--- src/rtl/factor_display_sequencer.sv ---
`default_nettype none
// ============================================================================
// Module   : factor_display_sequencer
// Purpose  : Sequences one factorization per input number and then steps the
//            seven-segment digit stream through 1 and every divisor in 2..9.
//            Each digit is held for DWELL_COUNT cycles, and the hold can be
//            frozen with pause.
// Ports    : clk          - system clock
//            reset        - synchronous, active-high reset
//            number       - value to factorize (switches)
//            pause        - freeze the current digit and its dwell count
//            fact_start   - one-cycle launch pulse to the factorizer
//            fact_number  - operand presented to the factorizer
//            fact_done    - factorizer result valid (single-cycle pulse)
//            fact_factors - divisor mask, bit i set => (i+2) divides operand
//            factors      - latched divisor mask
//            digit        - digit to display (0, or 1..9)
//            digit_valid  - digit holds a meaningful value
//            busy         - factorization in progress (LAUNCH or WAIT)
// Revision : 1.0 - initial release
// ============================================================================
module factor_display_sequencer #(
    parameter int DWELL_COUNT    = 10_000_000,
    parameter int TIMEOUT_CYCLES = 255
) (
    input  logic       clk,
    input  logic       reset,
    input  logic [6:0] number,
    input  logic       pause,
    output logic       fact_start,
    output logic [6:0] fact_number,
    input  logic       fact_done,
    input  logic [7:0] fact_factors,
    output logic [7:0] factors,
    output logic [3:0] digit,
    output logic       digit_valid,
    output logic       busy
);

    localparam int c_DW = (DWELL_COUNT > 1) ? $clog2(DWELL_COUNT) : 1;
    localparam int c_TW = $clog2(TIMEOUT_CYCLES + 1);

    localparam logic [c_DW-1:0] c_DWELL_LAST = c_DW'(DWELL_COUNT - 1);
    localparam logic [c_TW-1:0] c_TMO_LAST   = c_TW'(TIMEOUT_CYCLES - 1);

    localparam logic [2:0] c_ST_IDLE   = 3'd0;
    localparam logic [2:0] c_ST_LAUNCH = 3'd1;
    localparam logic [2:0] c_ST_WAIT   = 3'd2;
    localparam logic [2:0] c_ST_SHOW   = 3'd3;
    localparam logic [2:0] c_ST_SCAN   = 3'd4;

    // ------------------------------------------------------------------
    // Registered state
    // ------------------------------------------------------------------
    logic [2:0]      r_state;
    logic            r_fact_start;
    logic [6:0]      r_fact_number;
    logic [7:0]      r_factors;
    logic [3:0]      r_digit;
    logic            r_digit_valid;
    logic            r_busy;
    logic [c_DW-1:0] r_dwell;
    logic [c_TW-1:0] r_tmo;
    logic [3:0]      r_cand;
    // Set when the display came from the number<2 path. fact_number is not
    // refreshed on that path, so change detection must not compare against it.
    logic            r_small;

    // ------------------------------------------------------------------
    // Next-state values
    // ------------------------------------------------------------------
    logic [2:0]      w_state_nxt;
    logic            w_fact_start_nxt;
    logic [6:0]      w_fact_number_nxt;
    logic [7:0]      w_factors_nxt;
    logic [3:0]      w_digit_nxt;
    logic            w_digit_valid_nxt;
    logic            w_busy_nxt;
    logic [c_DW-1:0] w_dwell_nxt;
    logic [c_TW-1:0] w_tmo_nxt;
    logic [3:0]      w_cand_nxt;
    logic            w_small_nxt;

    logic            w_changed;
    logic [15:0]     w_div_map;

    // Input number no longer matches what is being displayed.
    assign w_changed = r_small ? (number >= 7'd2) : (number != r_fact_number);

    // Divisor map indexed directly by candidate value: bit k set => k divides
    // the operand. Only indices 2..9 are ever consulted.
    assign w_div_map = {6'b000000, r_factors, 2'b00};

    always_comb begin
        w_state_nxt       = r_state;
        w_fact_start_nxt  = 1'b0;
        w_fact_number_nxt = r_fact_number;
        w_factors_nxt     = r_factors;
        w_digit_nxt       = r_digit;
        w_digit_valid_nxt = r_digit_valid;
        w_dwell_nxt       = r_dwell;
        w_tmo_nxt         = r_tmo;
        w_cand_nxt        = r_cand;
        w_small_nxt       = r_small;

        case (r_state)
            c_ST_IDLE: begin
                if (number < 7'd2) begin
                    w_state_nxt       = c_ST_SHOW;
                    w_factors_nxt     = 8'h00;
                    w_digit_nxt       = 4'd1;
                    w_digit_valid_nxt = 1'b1;
                    w_dwell_nxt       = '0;
                    w_small_nxt       = 1'b1;
                end else begin
                    // Operand is captured here so it is already stable in
                    // the cycle where fact_start is high.
                    w_state_nxt       = c_ST_LAUNCH;
                    w_fact_start_nxt  = 1'b1;
                    w_fact_number_nxt = number;
                    w_small_nxt       = 1'b0;
                end
            end

            c_ST_LAUNCH: begin
                w_tmo_nxt   = '0;
                w_state_nxt = c_ST_WAIT;
            end

            c_ST_WAIT: begin
                if (w_changed) begin
                    // A change in the same cycle as fact_done discards it.
                    w_state_nxt       = c_ST_IDLE;
                    w_digit_nxt       = 4'd0;
                    w_digit_valid_nxt = 1'b0;
                end else if (fact_done) begin
                    w_state_nxt       = c_ST_SHOW;
                    w_factors_nxt     = fact_factors;
                    w_digit_nxt       = 4'd1;
                    w_digit_valid_nxt = 1'b1;
                    w_dwell_nxt       = '0;
                end else if (r_tmo == c_TMO_LAST) begin
                    w_state_nxt       = c_ST_SHOW;
                    w_factors_nxt     = 8'h00;
                    w_digit_nxt       = 4'd1;
                    w_digit_valid_nxt = 1'b1;
                    w_dwell_nxt       = '0;
                end else begin
                    w_tmo_nxt = r_tmo + c_TW'(1);
                end
            end

            c_ST_SHOW: begin
                if (w_changed) begin
                    w_state_nxt       = c_ST_IDLE;
                    w_digit_nxt       = 4'd0;
                    w_digit_valid_nxt = 1'b0;
                end else if (!pause) begin
                    if (r_dwell == c_DWELL_LAST) begin
                        w_dwell_nxt = '0;
                        w_cand_nxt  = r_digit + 4'd1;
                        w_state_nxt = c_ST_SCAN;
                    end else begin
                        w_dwell_nxt = r_dwell + c_DW'(1);
                    end
                end
            end

            c_ST_SCAN: begin
                // The old digit stays on the display while candidates are
                // walked one per cycle; these cycles do not count as dwell.
                if (w_changed) begin
                    w_state_nxt       = c_ST_IDLE;
                    w_digit_nxt       = 4'd0;
                    w_digit_valid_nxt = 1'b0;
                end else if (r_cand > 4'd9) begin
                    w_digit_nxt = 4'd1;
                    w_state_nxt = c_ST_SHOW;
                end else if (w_div_map[r_cand]) begin
                    w_digit_nxt = r_cand;
                    w_state_nxt = c_ST_SHOW;
                end else begin
                    w_cand_nxt = r_cand + 4'd1;
                end
            end

            default: begin
                w_state_nxt       = c_ST_IDLE;
                w_digit_nxt       = 4'd0;
                w_digit_valid_nxt = 1'b0;
            end
        endcase

        w_busy_nxt = (w_state_nxt == c_ST_LAUNCH) || (w_state_nxt == c_ST_WAIT);
    end

    always_ff @(posedge clk) begin
        if (reset) begin
            r_state       <= c_ST_IDLE;
            r_fact_start  <= 1'b0;
            r_fact_number <= 7'd0;
            r_factors     <= 8'h00;
            r_digit       <= 4'd0;
            r_digit_valid <= 1'b0;
            r_busy        <= 1'b0;
            r_dwell       <= '0;
            r_tmo         <= '0;
            r_cand        <= 4'd0;
            r_small       <= 1'b0;
        end else begin
            r_state       <= w_state_nxt;
            r_fact_start  <= w_fact_start_nxt;
            r_fact_number <= w_fact_number_nxt;
            r_factors     <= w_factors_nxt;
            r_digit       <= w_digit_nxt;
            r_digit_valid <= w_digit_valid_nxt;
            r_busy        <= w_busy_nxt;
            r_dwell       <= w_dwell_nxt;
            r_tmo         <= w_tmo_nxt;
            r_cand        <= w_cand_nxt;
            r_small       <= w_small_nxt;
        end
    end

    assign fact_start  = r_fact_start;
    assign fact_number = r_fact_number;
    assign factors     = r_factors;
    assign digit       = r_digit;
    assign digit_valid = r_digit_valid;
    assign busy        = r_busy;

endmodule
`default_nettype wire
--- config.mk ---
export PLATFORM = asap7
export DESIGN_NAME = factor_display_sequencer
export DESIGN_NICKNAME = d
export VERILOG_FILES = /design/src/rtl/factor_display_sequencer.sv
export SDC_FILE = /design/constraint.sdc
export NUM_CORES = 1
export LEC_CHECK = 0
export BUFFER_PORTS_ARGS = -buffer_cell BUFx2_ASAP7_75t_R
export CAP_MARGIN = 5
export CORE_ASPECT_RATIO = 0.6
export CORE_MARGIN = 2
export CORE_UTILIZATION = 25
export CORNER = WC
export DETAILED_ROUTE_END_ITERATION = 12
export PLACE_DENSITY = 0.5
export SKIP_CTS_REPAIR_TIMING = 1
export SLEW_MARGIN = 20
export SYNTH_ARGS = -nofsm -noshare
export SYNTH_HDL_FRONTEND = slang
export SYNTH_SLANG_ARGS = --single-unit
--- constraint.sdc ---
# times in ps, capacitances in fF
create_clock -name clk -period 825 [get_ports clk]
set_input_delay 41.25 -clock clk [delete_from_list [all_inputs] [get_ports clk]]
set_output_delay 41.25 -clock clk [all_outputs]
set_load 10 [all_outputs]
==> results.yml, run 1 <==
outcome:
  status: "complete, no violations"
place:
  hpwl_um: 907
  numPlacedInstances: 571
  gp_congestion: 0.535
  port_buffers: 40
  place_area_um2: 58.4
critical_path:
  crit_top_cell: "OA21x2"
  crit_type: "flip-flop to flip-flop"
  crit_chain: "AND3x1, NAND2x1, AND5x1, BUFx2, AND4x1, OA21x2, OA21x2"
  cp.required_ps: 895
  worst_path_max_delay_cell: "AND5x1"
  cp-start-kind: "flip-flop"
  end_kind: "flip-flop"
  arrival_ps: 715
  slowest_delay_ps: 147
  crit_fanout: 14
  rrSetupSlack_ps: 180
layout:
  nets: 531
  areaGrowthSynthToFinish_pct: 9.31
  final_layout_size_suffix_gt1_frac: 0.312
  stdcell_count: 600
  fill_cells: 994
  postLayoutCoreUtil: 0.280
  antenna_cells: 0
  design_area_um2: 60.9
yosys:
  yosysMostFrequentCell: "INVx1"
  yosysTopAreaCell: "DFFHQNx1"
  avgSynthCellArea_um2: 0.116
  synth_cell_types: 30
  syn_nets: 501
  syn_area_um2: 55.7
  yosysTopAreaCellShare: 0.324
  synth_commonest_cells: "INVx1 (68), DFFHQNx1 (62), AO21x1 (40)"
  synth.area.top_cells: "DFFHQNx1 (32%), AO21x1 (6.3%), OA21x2 (5.5%)"
  synth-seq-cells: 62
  yosys_warnings: 1
  synth_cells: 482
  yosysSeqAreaShare: 0.324
  synthArstFlopShare: 0
  synth_ff_type: "DFFHQNx1"
sta:
  setup_viol: 0
  period_minus_slack_ps: 645
  final.period_utilization: 0.782
  skew_ps: 6.76
  finalHoldViolations: 0
  fmax_mhz: 1550
  relSlewSlack: 0.318
  fin_setup_tns_ps: 0
  worstMarginPinSlew_ps: 218
  rsz0062_at_grt: "no"
  slew_viol_final: 0
clock_network:
  clk_pin_slew_ps: 31
  cts_tree: "done"
  cts_root_buffer: "BUFx4"
  cts_max_path_buffers: 2
  cts_max_level: 3
  cts.sinks: 62
  clk_latency_ps: 91
  cts_buffers: 9
routing:
  m4_wirelength_um: 106
  detail-route-antenna-nets: 0
  route.detailed.drc: 0
  wl_m3_um: 498
  firstDrtPassIters: 4
  wl_m2_um: 559
  avgViaCountPerCell: 6.92
  top_layer: "M5"
  vias: 4149
  wl_per_cell_um: 1.99
  drtIter0Drc: 147
  routed_wl_um: 1190
pwr:
  p_leak_nw: 757
  p_per_area_nw_per_um2: 2550
  power_w: 0.000156
  vdd_ir_drop_max_v: 0.000738
global_routing:
  overflow: 0
  grt_pass1_wl_um: 1870
  first_global_vias: 3816
  grt_usage: 0.0395
  grt_start_max_net_pins: 22
die:
  initial_utilization: 0.256
  ios: 41
  fp-row-count: 42
  die-height_um: 15.6
  die_w_um: 23.3
  design.core.area_um2: 217
  die-area_um2: 362
worst_hold_path:
  hp-class: "input pin to flip-flop"
flow_run:
  cap_violations: 0
## routing by layer
| layer | GRT usage | vias to the layer above |
|---|---|---|
| M2 | 0.0974 | 2235 |
| M3 | 0.0670 | 194 |
| M5 | 0.00785 | 0 |
| M1 | - | 1692 |
| M7 | 0 | - |
| M6 | 0 | 0 |
| M4 | 0.0215 | 28 |
## sequential cells by signal, indices dropped and copies added (netlist names)
name	count
r_tmo	8
fact_number	7
fact_start	1
r_small	1
digit_valid	1
busy	1
r_state	3
digit	4
r_dwell	24
factors	8
r_cand	4
## per-stage QoR
stage / setup slack (ps) / hold WS [ps]
final: 180 / 2.44
after global routing: 146 / 0.382
after CTS: 180 / -21.4
after detailed placement: 173 / 81.1
after global placement: 183 / 80.8
after floorplan: 263 / 66.4
## cells in the final DEF, fill, tap and decap left out, types with 20 or more instances in the layout
master,count
AO21x1,40
AOI21x1,22
BUFx2,59
DFFHQNx1,62
INVx1,68
NAND2x1,28
NOR2x1,28
OA211x2,20
OA21x2,30
OR3x1,32
## final cells by class
type                    instances  area (um2)  share of cell area
clock buffers                  12        1.27              0.0208
clock inverters                 3       0.219             0.00359
inverters                      68        2.97              0.0488
multi-input cells             312        31.6               0.519
flip-flops and latches         62        18.1               0.297
well taps                      84        2.45              0.0402
repair buffers                 59        4.30              0.0706
## logic make-up after synthesis
kind of cell           Yosys count  share of synthesized area
XOR/XNOR                        11                     0.0317
flip-flops                      62                      0.324
AO/OA/AOI/OAI                  139                      0.268
AND/OR/NAND/NOR                162                      0.268
buffers and inverters          108                      0.108
## worst max-delay path: cells and delay by family (launching register included)
kind	cells	cell delay (ps)
buf+inv	1	74
simple gates	4	358
compound gates	2	62
flops	1	127
## final timing paths
| kind | cells after the start | from | to |
|---|---|---|---|
| max | 7 | r_state[2]$_SDFF_PP0_ | r_dwell[2]$_SDFFE_PP0P_ |
| max reg2reg | 7 | r_state[2]$_SDFF_PP0_ | r_dwell[2]$_SDFFE_PP0P_ |
| min reg2reg | 1 | r_dwell[13]$_SDFFE_PP0P_ | r_dwell[13]$_SDFFE_PP0P_ |
| min | 4 | fact_factors[7] | factors[7]$_SDFFE_PP0P_ |
## power by group
part,leakage [nW],switching (W),internal [W]
sequential,160,0.00000243,0.0000731
clock,23.7,0.0000256,0.0000216
combinational,573,0.0000194,0.0000126
total,757,0.0000475,0.000107
Note: power is estimated with default switching activity, not from simulation.
==> run 2, diff against run 1 <==
--- a/config.mk
+++ b/config.mk
@@ -5,6 +5,7 @@
 export SDC_FILE = /design/constraint.sdc
 export NUM_CORES = 1
 export LEC_CHECK = 0
+export ABC_AREA = 1
 export BUFFER_PORTS_ARGS = -buffer_cell BUFx2_ASAP7_75t_R
 export CAP_MARGIN = 5
 export CORE_ASPECT_RATIO = 0.6
@@ -12,7 +13,7 @@
 export CORE_UTILIZATION = 25
 export CORNER = WC
 export DETAILED_ROUTE_END_ITERATION = 12
-export PLACE_DENSITY = 0.5
+export PLACE_DENSITY = 0.51
 export SKIP_CTS_REPAIR_TIMING = 1
 export SLEW_MARGIN = 20
 export SYNTH_ARGS = -nofsm -noshare
==> constraint.sdc (replaced) <==
# times in ps, capacitances in fF
create_clock -name clk -period 548 [get_ports clk]
set_input_delay 27.4 -clock clk [delete_from_list [all_inputs] [get_ports clk]]
set_output_delay 27.4 -clock clk [all_outputs]
set_load 10 [all_outputs]
==> run 2 against run 1 <==
Against the previous run: final cell count up 23%; largest power group unchanged; register-to-register slack worse by 150 ps; critical path depth up 1; setup slack worse by 150 ps; synthesized cell count up 19%; non-clock buffer count up 14; power up 59%; largest cell class unchanged; combinational power up 79%.
==> results.yml, run 2 <==
clock_network:
  cts_tree: "done"
  cts_max_level: 3
  cts_max_path_buffers: 2
  clk_latency_ps: 92
  cts.sinks: 62
  cts_buffers: 9
  clk_pin_slew_ps: 32
  cts_root_buffer: "BUFx4"
critical_path:
  arrival_ps: 580
  worst_path_max_delay_cell: "NOR2x2"
  crit_chain: "INVx1, AND3x1, INVx2, AOI21x1, OAI21x1, NOR2x2, NAND2x1, AOI21x1"
  cp.required_ps: 614
  cp.depth: 8
  crit_top_cell: "AOI21x1"
  path_buf_inv: 2
  slowest_delay_ps: 98
  rr_endpoint: "r_dwell[9]$_SDFFE_PP0P_"
  rrSetupSlack_ps: 34
  cp_top_family: "simple AND/OR/NAND/NOR gates"
  cp-start-kind: "flip-flop"
  r2r_cells: 8
  crit_type: "flip-flop to flip-flop"
  regToRegStartpoint: "r_state[0]$_SDFF_PP0_"
  end_kind: "flip-flop"
  crit_fanout: 18
layout:
  seq_area_um2: 18.1
  largest_register: "r_dwell"
  nets: 660
  final_cell_mix: "INVx1 (83), NAND2x1 (81), BUFx2 (70)"
  final_common_cell: "INVx1"
  antenna_cells: 0
  largest_reg_flops: 24
  areaGrowthSynthToFinish_pct: 11.7
  multi_input_area_um2: 43.7
  final_layout_size_suffix_gt1_frac: 0.259
  fill_cells: 1207
pwr:
  p_leak_nw: 897
  pwr-share-comb: 0.236
  vdd_ir_drop_max_v: 0.00100
  p_per_area_nw_per_um2: 3270
  power.internal_w: 0.000167
  clkPwrFrac: 0.306
  switchingPower_w: 0.0000795
  seqPwrFrac: 0.458
  swShare: 0.321
sta:
  fin_setup_tns_ps: 0
  fmax_mhz: 1950
  setup_viol: 0
  slew_viol_final: 0
  worstMarginPinSlew_ps: 192
  layout_setup_ws_ps: 33.9
  skew_ps: 5.55
  period_minus_slack_ps: 514
  final.period_utilization: 0.938
  relSlewSlack: 0.402
  finalHoldViolations: 0
  rsz0062_at_grt: "no"
yosys:
  avgSynthCellArea_um2: 0.118
  synthArstFlopShare: 0
  synth_cells: 573
  syn_nets: 592
  yosysSeqAreaShare: 0.266
  synth.area.top_cells: "DFFHQNx1 (27%), AOI21x1 (11%), NAND2x1 (10%)"
  yosysMostFrequentCell: "INVx1"
  syn_area_um2: 67.8
  synth-seq-cells: 62
  synth_cell_types: 30
  yosys_warnings: 1
  yosysTopAreaCell: "DFFHQNx1"
  yosysTopAreaCellShare: 0.266
  synth_commonest_cells: "INVx1 (83), NAND2x1 (81), AOI21x1 (66)"
  synth_ff_type: "DFFHQNx1"
die:
  die-height_um: 16.8
  die_w_um: 25.3
  initial_utilization: 0.258
  die-area_um2: 423
  design.core.area_um2: 263
  fp-row-count: 46
  ios: 41
worst_hold_path:
  hp-class: "input pin to flip-flop"
  min-delay-start: "number[2]"
  hold_depth: 3
  holdPathEnd: "fact_number[2]$_SDFFE_PP0P_"
flow_run:
  cap_violations: 0
global_routing:
  grt_pass1_wl_um: 2270
  grt_start_max_net_pins: 37
  overflow: 0
  first_global_vias: 4174
  grt_usage: 0.0418
place:
  hpwl_um: 1150
  port_buffers: 40
  gp_congestion: 0.539
  place_ws_ps: 38.6
routing:
  route.detailed.drc: 0
  detail-route-antenna-nets: 0
  drtIter0Drc: 91
  m4_wirelength_um: 110
  wl_m3_um: 523
  firstDrtPassIters: 3
  vias: 4796
  avgViaCountPerCell: 6.52
  top_layer: "M5"
  wl_per_cell_um: 2.00
  routed_wl_um: 1480
  wl_m2_um: 798
outcome:
  status: "complete, no violations"
run 2: kinds of logic after synthesis:
logic type	Yosys count	share of synthesized area
AOI/OAI and AO/OA	140	0.230
buffers and inverters	108	0.0888
xor gates and xnor gates	24	0.0567
and+or+nand+nor	239	0.358
DFF	62	0.266
run 2: through the flow:
stage	utilization	cells	power, W	hold WS (ps)	area, um2
after floorplan	-	573	0.000166	41.1	67.8
after global placement	0.276	698	0.000174	61.3	72.5
after detailed placement	0.276	698	0.000174	61.4	72.5
after CTS	0.282	712	0.000248	-43.6	74.0
after global routing	0.288	736	0.000257	3.00	75.8
final	0.288	736	0.000248	11.6	75.8
run 2: worst min-delay path, cell delays in order:
cell,delay [ps]
BUFx2,23
BUFx2,37
AO22x1,37
run 2: worst max-delay path by stage:
| stage | start | end | slack (ps) |
|---|---|---|---|
| 5_1_grt | r_state[0]$_SDFF_PP0_ | r_dwell[9]$_SDFFE_PP0P_ | 3 |
| 3_5_place_dp | r_state[0]$_SDFF_PP0_ | r_dwell[9]$_SDFFE_PP0P_ | 39 |
| 3_3_place_gp | r_state[0]$_SDFF_PP0_ | r_dwell[9]$_SDFFE_PP0P_ | 51 |
| 4_1_cts | r_state[0]$_SDFF_PP0_ | r_dwell[9]$_SDFFE_PP0P_ | 33 |
| 6_report | r_state[0]$_SDFF_PP0_ | r_dwell[9]$_SDFFE_PP0P_ | 34 |
| 2_1_floorplan | r_state[1]$_SDFF_PP0_ | r_dwell[10]$_SDFFE_PP0P_ | 93 |
run 2: layout make-up:
type | count | area share
inverter | 92 | 0.0556
multi-input combinational | 403 | 0.577
timing repair buffer | 73 | 0.0729
clock buffer | 14 | 0.0204
sequential | 62 | 0.239
tap | 92 | 0.0354
run 2: routing by layer:
| metal | vias up | track usage |
|---|---|---|
| M7 | - | 0 |
| M6 | 0 | 0 |
| M5 | 0 | 0.00849 |
| M4 | 33 | 0.0160 |
| M3 | 195 | 0.0585 |
| M2 | 2590 | 0.123 |
| M1 | 1978 | - |
run 2: power by group through the flow:
| stage | logic [W] | registers (W) | clock network (W) |
|---|---|---|---|
| after CTS | 0.0000568 | 0.000113 | 0.0000782 |
| after detailed placement | 0.0000566 | 0.000117 | 0 |
| final | 0.0000585 | 0.000113 | 0.0000759 |
| after global placement | 0.0000568 | 0.000117 | 0 |
| after floorplan | 0.0000488 | 0.000117 | 0 |
| after global routing | 0.0000617 | 0.000114 | 0.0000818 |
==> run 3, diff against run 2 <==
--- a/config.mk
+++ b/config.mk
@@ -5,7 +5,6 @@
 export SDC_FILE = /design/constraint.sdc
 export NUM_CORES = 1
 export LEC_CHECK = 0
-export ABC_AREA = 1
 export BUFFER_PORTS_ARGS = -buffer_cell BUFx2_ASAP7_75t_R
 export CAP_MARGIN = 5
 export CORE_ASPECT_RATIO = 0.6
@@ -13,7 +12,7 @@
 export CORE_UTILIZATION = 25
 export CORNER = WC
 export DETAILED_ROUTE_END_ITERATION = 12
-export PLACE_DENSITY = 0.51
+export PLACE_DENSITY = 0.52
 export SKIP_CTS_REPAIR_TIMING = 1
 export SLEW_MARGIN = 20
 export SYNTH_ARGS = -nofsm -noshare
==> run 3 against run 2 <==
Against the previous run: die area is 14% lower; utilization is 0.62 points higher; count of clock-buffer cells in the layout stayed put; setup slack worse by 21 ps; non-clock buffer count is 24 higher; first-iteration DRC count is 57% lower; global-route usage is 0.081 points higher; combinational power is 9.9% lower; clock skew is 1.6 ps higher; largest power group unchanged.
==> results.yml, run 3 (synthesized netlist as in run 1, its figures left out) <==
place:
  port_buffers: 40
  gp_congestion: 0.553
  hpwl_um: 979
  numPlacedInstances: 601
clock_network:
  clk_pin_slew_ps: 31
  cts_tree: "done"
  clk_latency_ps: 92
  cts_max_path_buffers: 2
  cts.sinks: 62
  cts_max_level: 3
  cts_root_buffer: "BUFx4"
  cts_buffers: 9
critical_path:
  cp_top_family: "simple AND/OR/NAND/NOR gates"
  cp.required_ps: 620
  cp.depth: 7
  slowest_delay_ps: 96
  r2r_cells: 7
  end_kind: "flip-flop"
  crit_type: "flip-flop to flip-flop"
  path_buf_inv: 1
  crit_top_cell: "OR5x1"
  crit_chain: "OR5x1, OR5x1, BUFx3, OR4x1, NOR2x1, AND4x1, OA21x2"
  crit_fanout: 6
  cp-start-kind: "flip-flop"
  arrival_ps: 607
  worst_path_max_delay_cell: "DFFHQNx1"
sta:
  whs_ps: 6.95
  relSlewSlack: 0.613
  period_minus_slack_ps: 535
  worstMarginPinSlew_ps: 124
  setup_viol: 0
  fin_setup_tns_ps: 0
  fmax_mhz: 1870
  rsz0062_at_grt: "no"
  skew_ps: 7.18
  final.period_utilization: 0.976
  slew_viol_final: 0
  finalHoldViolations: 0
die:
  die-area_um2: 362
  die_w_um: 23.3
  die-height_um: 15.6
  fp-row-count: 42
  ios: 41
  initial_utilization: 0.256
  design.core.area_um2: 217
pwr:
  p_leak_nw: 817
  vdd_ir_drop_max_v: 0.00106
  p_per_area_nw_per_um2: 3770
  swShare: 0.294
  seqPwrFrac: 0.469
  power.internal_w: 0.000169
  pwr-share-comb: 0.219
  power_w: 0.000241
  switchingPower_w: 0.0000709
  clkPwrFrac: 0.312
routing:
  route.detailed.drc: 0
  avgViaCountPerCell: 7.00
  routed_wl_um: 1290
  drtIter0Drc: 39
  detail-route-antenna-nets: 0
  wl_per_cell_um: 2.02
  firstDrtPassIters: 2
  vias: 4459
layout:
  final_cell_mix: "BUFx2 (95), INVx1 (68), DFFHQNx1 (62)"
  areaGrowthSynthToFinish_pct: 14.9
  nets: 569
  antenna_cells: 0
  final_layout_size_suffix_gt1_frac: 0.362
  largest_register: "r_dwell"
  final_common_cell: "BUFx2"
  largest_reg_flops: 24
  postLayoutCoreUtil: 0.294
  stdcell_count: 637
global_routing:
  grt_usage: 0.0426
  grt_pass1_wl_um: 2010
  grt_start_max_net_pins: 24
  first_global_vias: 3999
  overflow: 0
worst_hold_path:
  hold_depth: 5
  hp-class: "input pin to flip-flop"
flow_run:
  cap_violations: 0
outcome:
  status: "complete, no violations"
-- run 3: cell count changes in the layout (fill, tap and decap cells not counted), moves of 11 or more --
cell / previous run / this run
NOR2x1: 50 / 28
OAI21x1: 30 / 19
OR2x2: 0 / 11
INVx1: 83 / 68
OA21x2: 12 / 30
AOI21x1: 66 / 22
OR4x1: 1 / 16
AO21x1: 24 / 40
NAND2x1: 81 / 28
XOR2x2: 17 / 2
BUFx2: 70 / 95
OR3x1: 5 / 31
OA211x2: 0 / 20
NAND3x1: 27 / 1
-- run 3: through the flow --
stage,setup WS [ps],cell area (um2)
floorplan,-13.4,55.7
global placement,16.6,60.6
detailed placement,7.47,60.6
CTS,9.44,62.2
global route,2.80,64.0
finish,13.3,64.0
-- run 3: path summary, 6_finish.rpt --
kind                            start                        to  slack [ps]
max           r_dwell[3]$_SDFFE_PP0P_  r_dwell[18]$_SDFFE_PP0P_          13
min                   fact_factors[4]   factors[4]$_SDFFE_PP0P_           7
max reg2reg   r_dwell[3]$_SDFFE_PP0P_  r_dwell[18]$_SDFFE_PP0P_          13
min reg2reg  r_dwell[13]$_SDFFE_PP0P_  r_dwell[13]$_SDFFE_PP0P_          84
-- run 3: tightest hold or removal path, stage by stage --
cell and delay, ps:
BUFx2 23, BUFx2 26, INVx1 9, OR3x1 21, AOI21x1 13
-- run 3: area by class of cell --
class	count	area, um2
well taps	84	2.45
clock buffers	14	1.55
inverters	68	2.97
fillers	998	153
multi-input cells	312	31.8
flip-flops and latches	62	18.1
repair buffers	97	7.14
-- run 3: layer usage --
layer / up-vias / global-route usage / wire length (um)
M7: - / 0 / 0
M6: 0 / 0 / 0
M5: 0 / 0.00951 / 30
M4: 41 / 0.0212 / 102
M3: 189 / 0.0734 / 556
M2: 2462 / 0.105 / 597
M1: 1767 / - / -
-- run 3: power by group through the flow --
| stage | Clock, W | Sequential [W] | Combinational, W |
|---|---|---|---|
| 6_report | 0.0000752 | 0.000113 | 0.0000527 |
| 5_1_grt | 0.0000804 | 0.000113 | 0.0000556 |
| 4_1_cts | 0.0000763 | 0.000113 | 0.0000503 |
| 3_5_place_dp | 0 | 0.000117 | 0.0000502 |
| 3_3_place_gp | 0 | 0.000117 | 0.0000499 |
| 2_1_floorplan | 0 | 0.000117 | 0.0000429 |
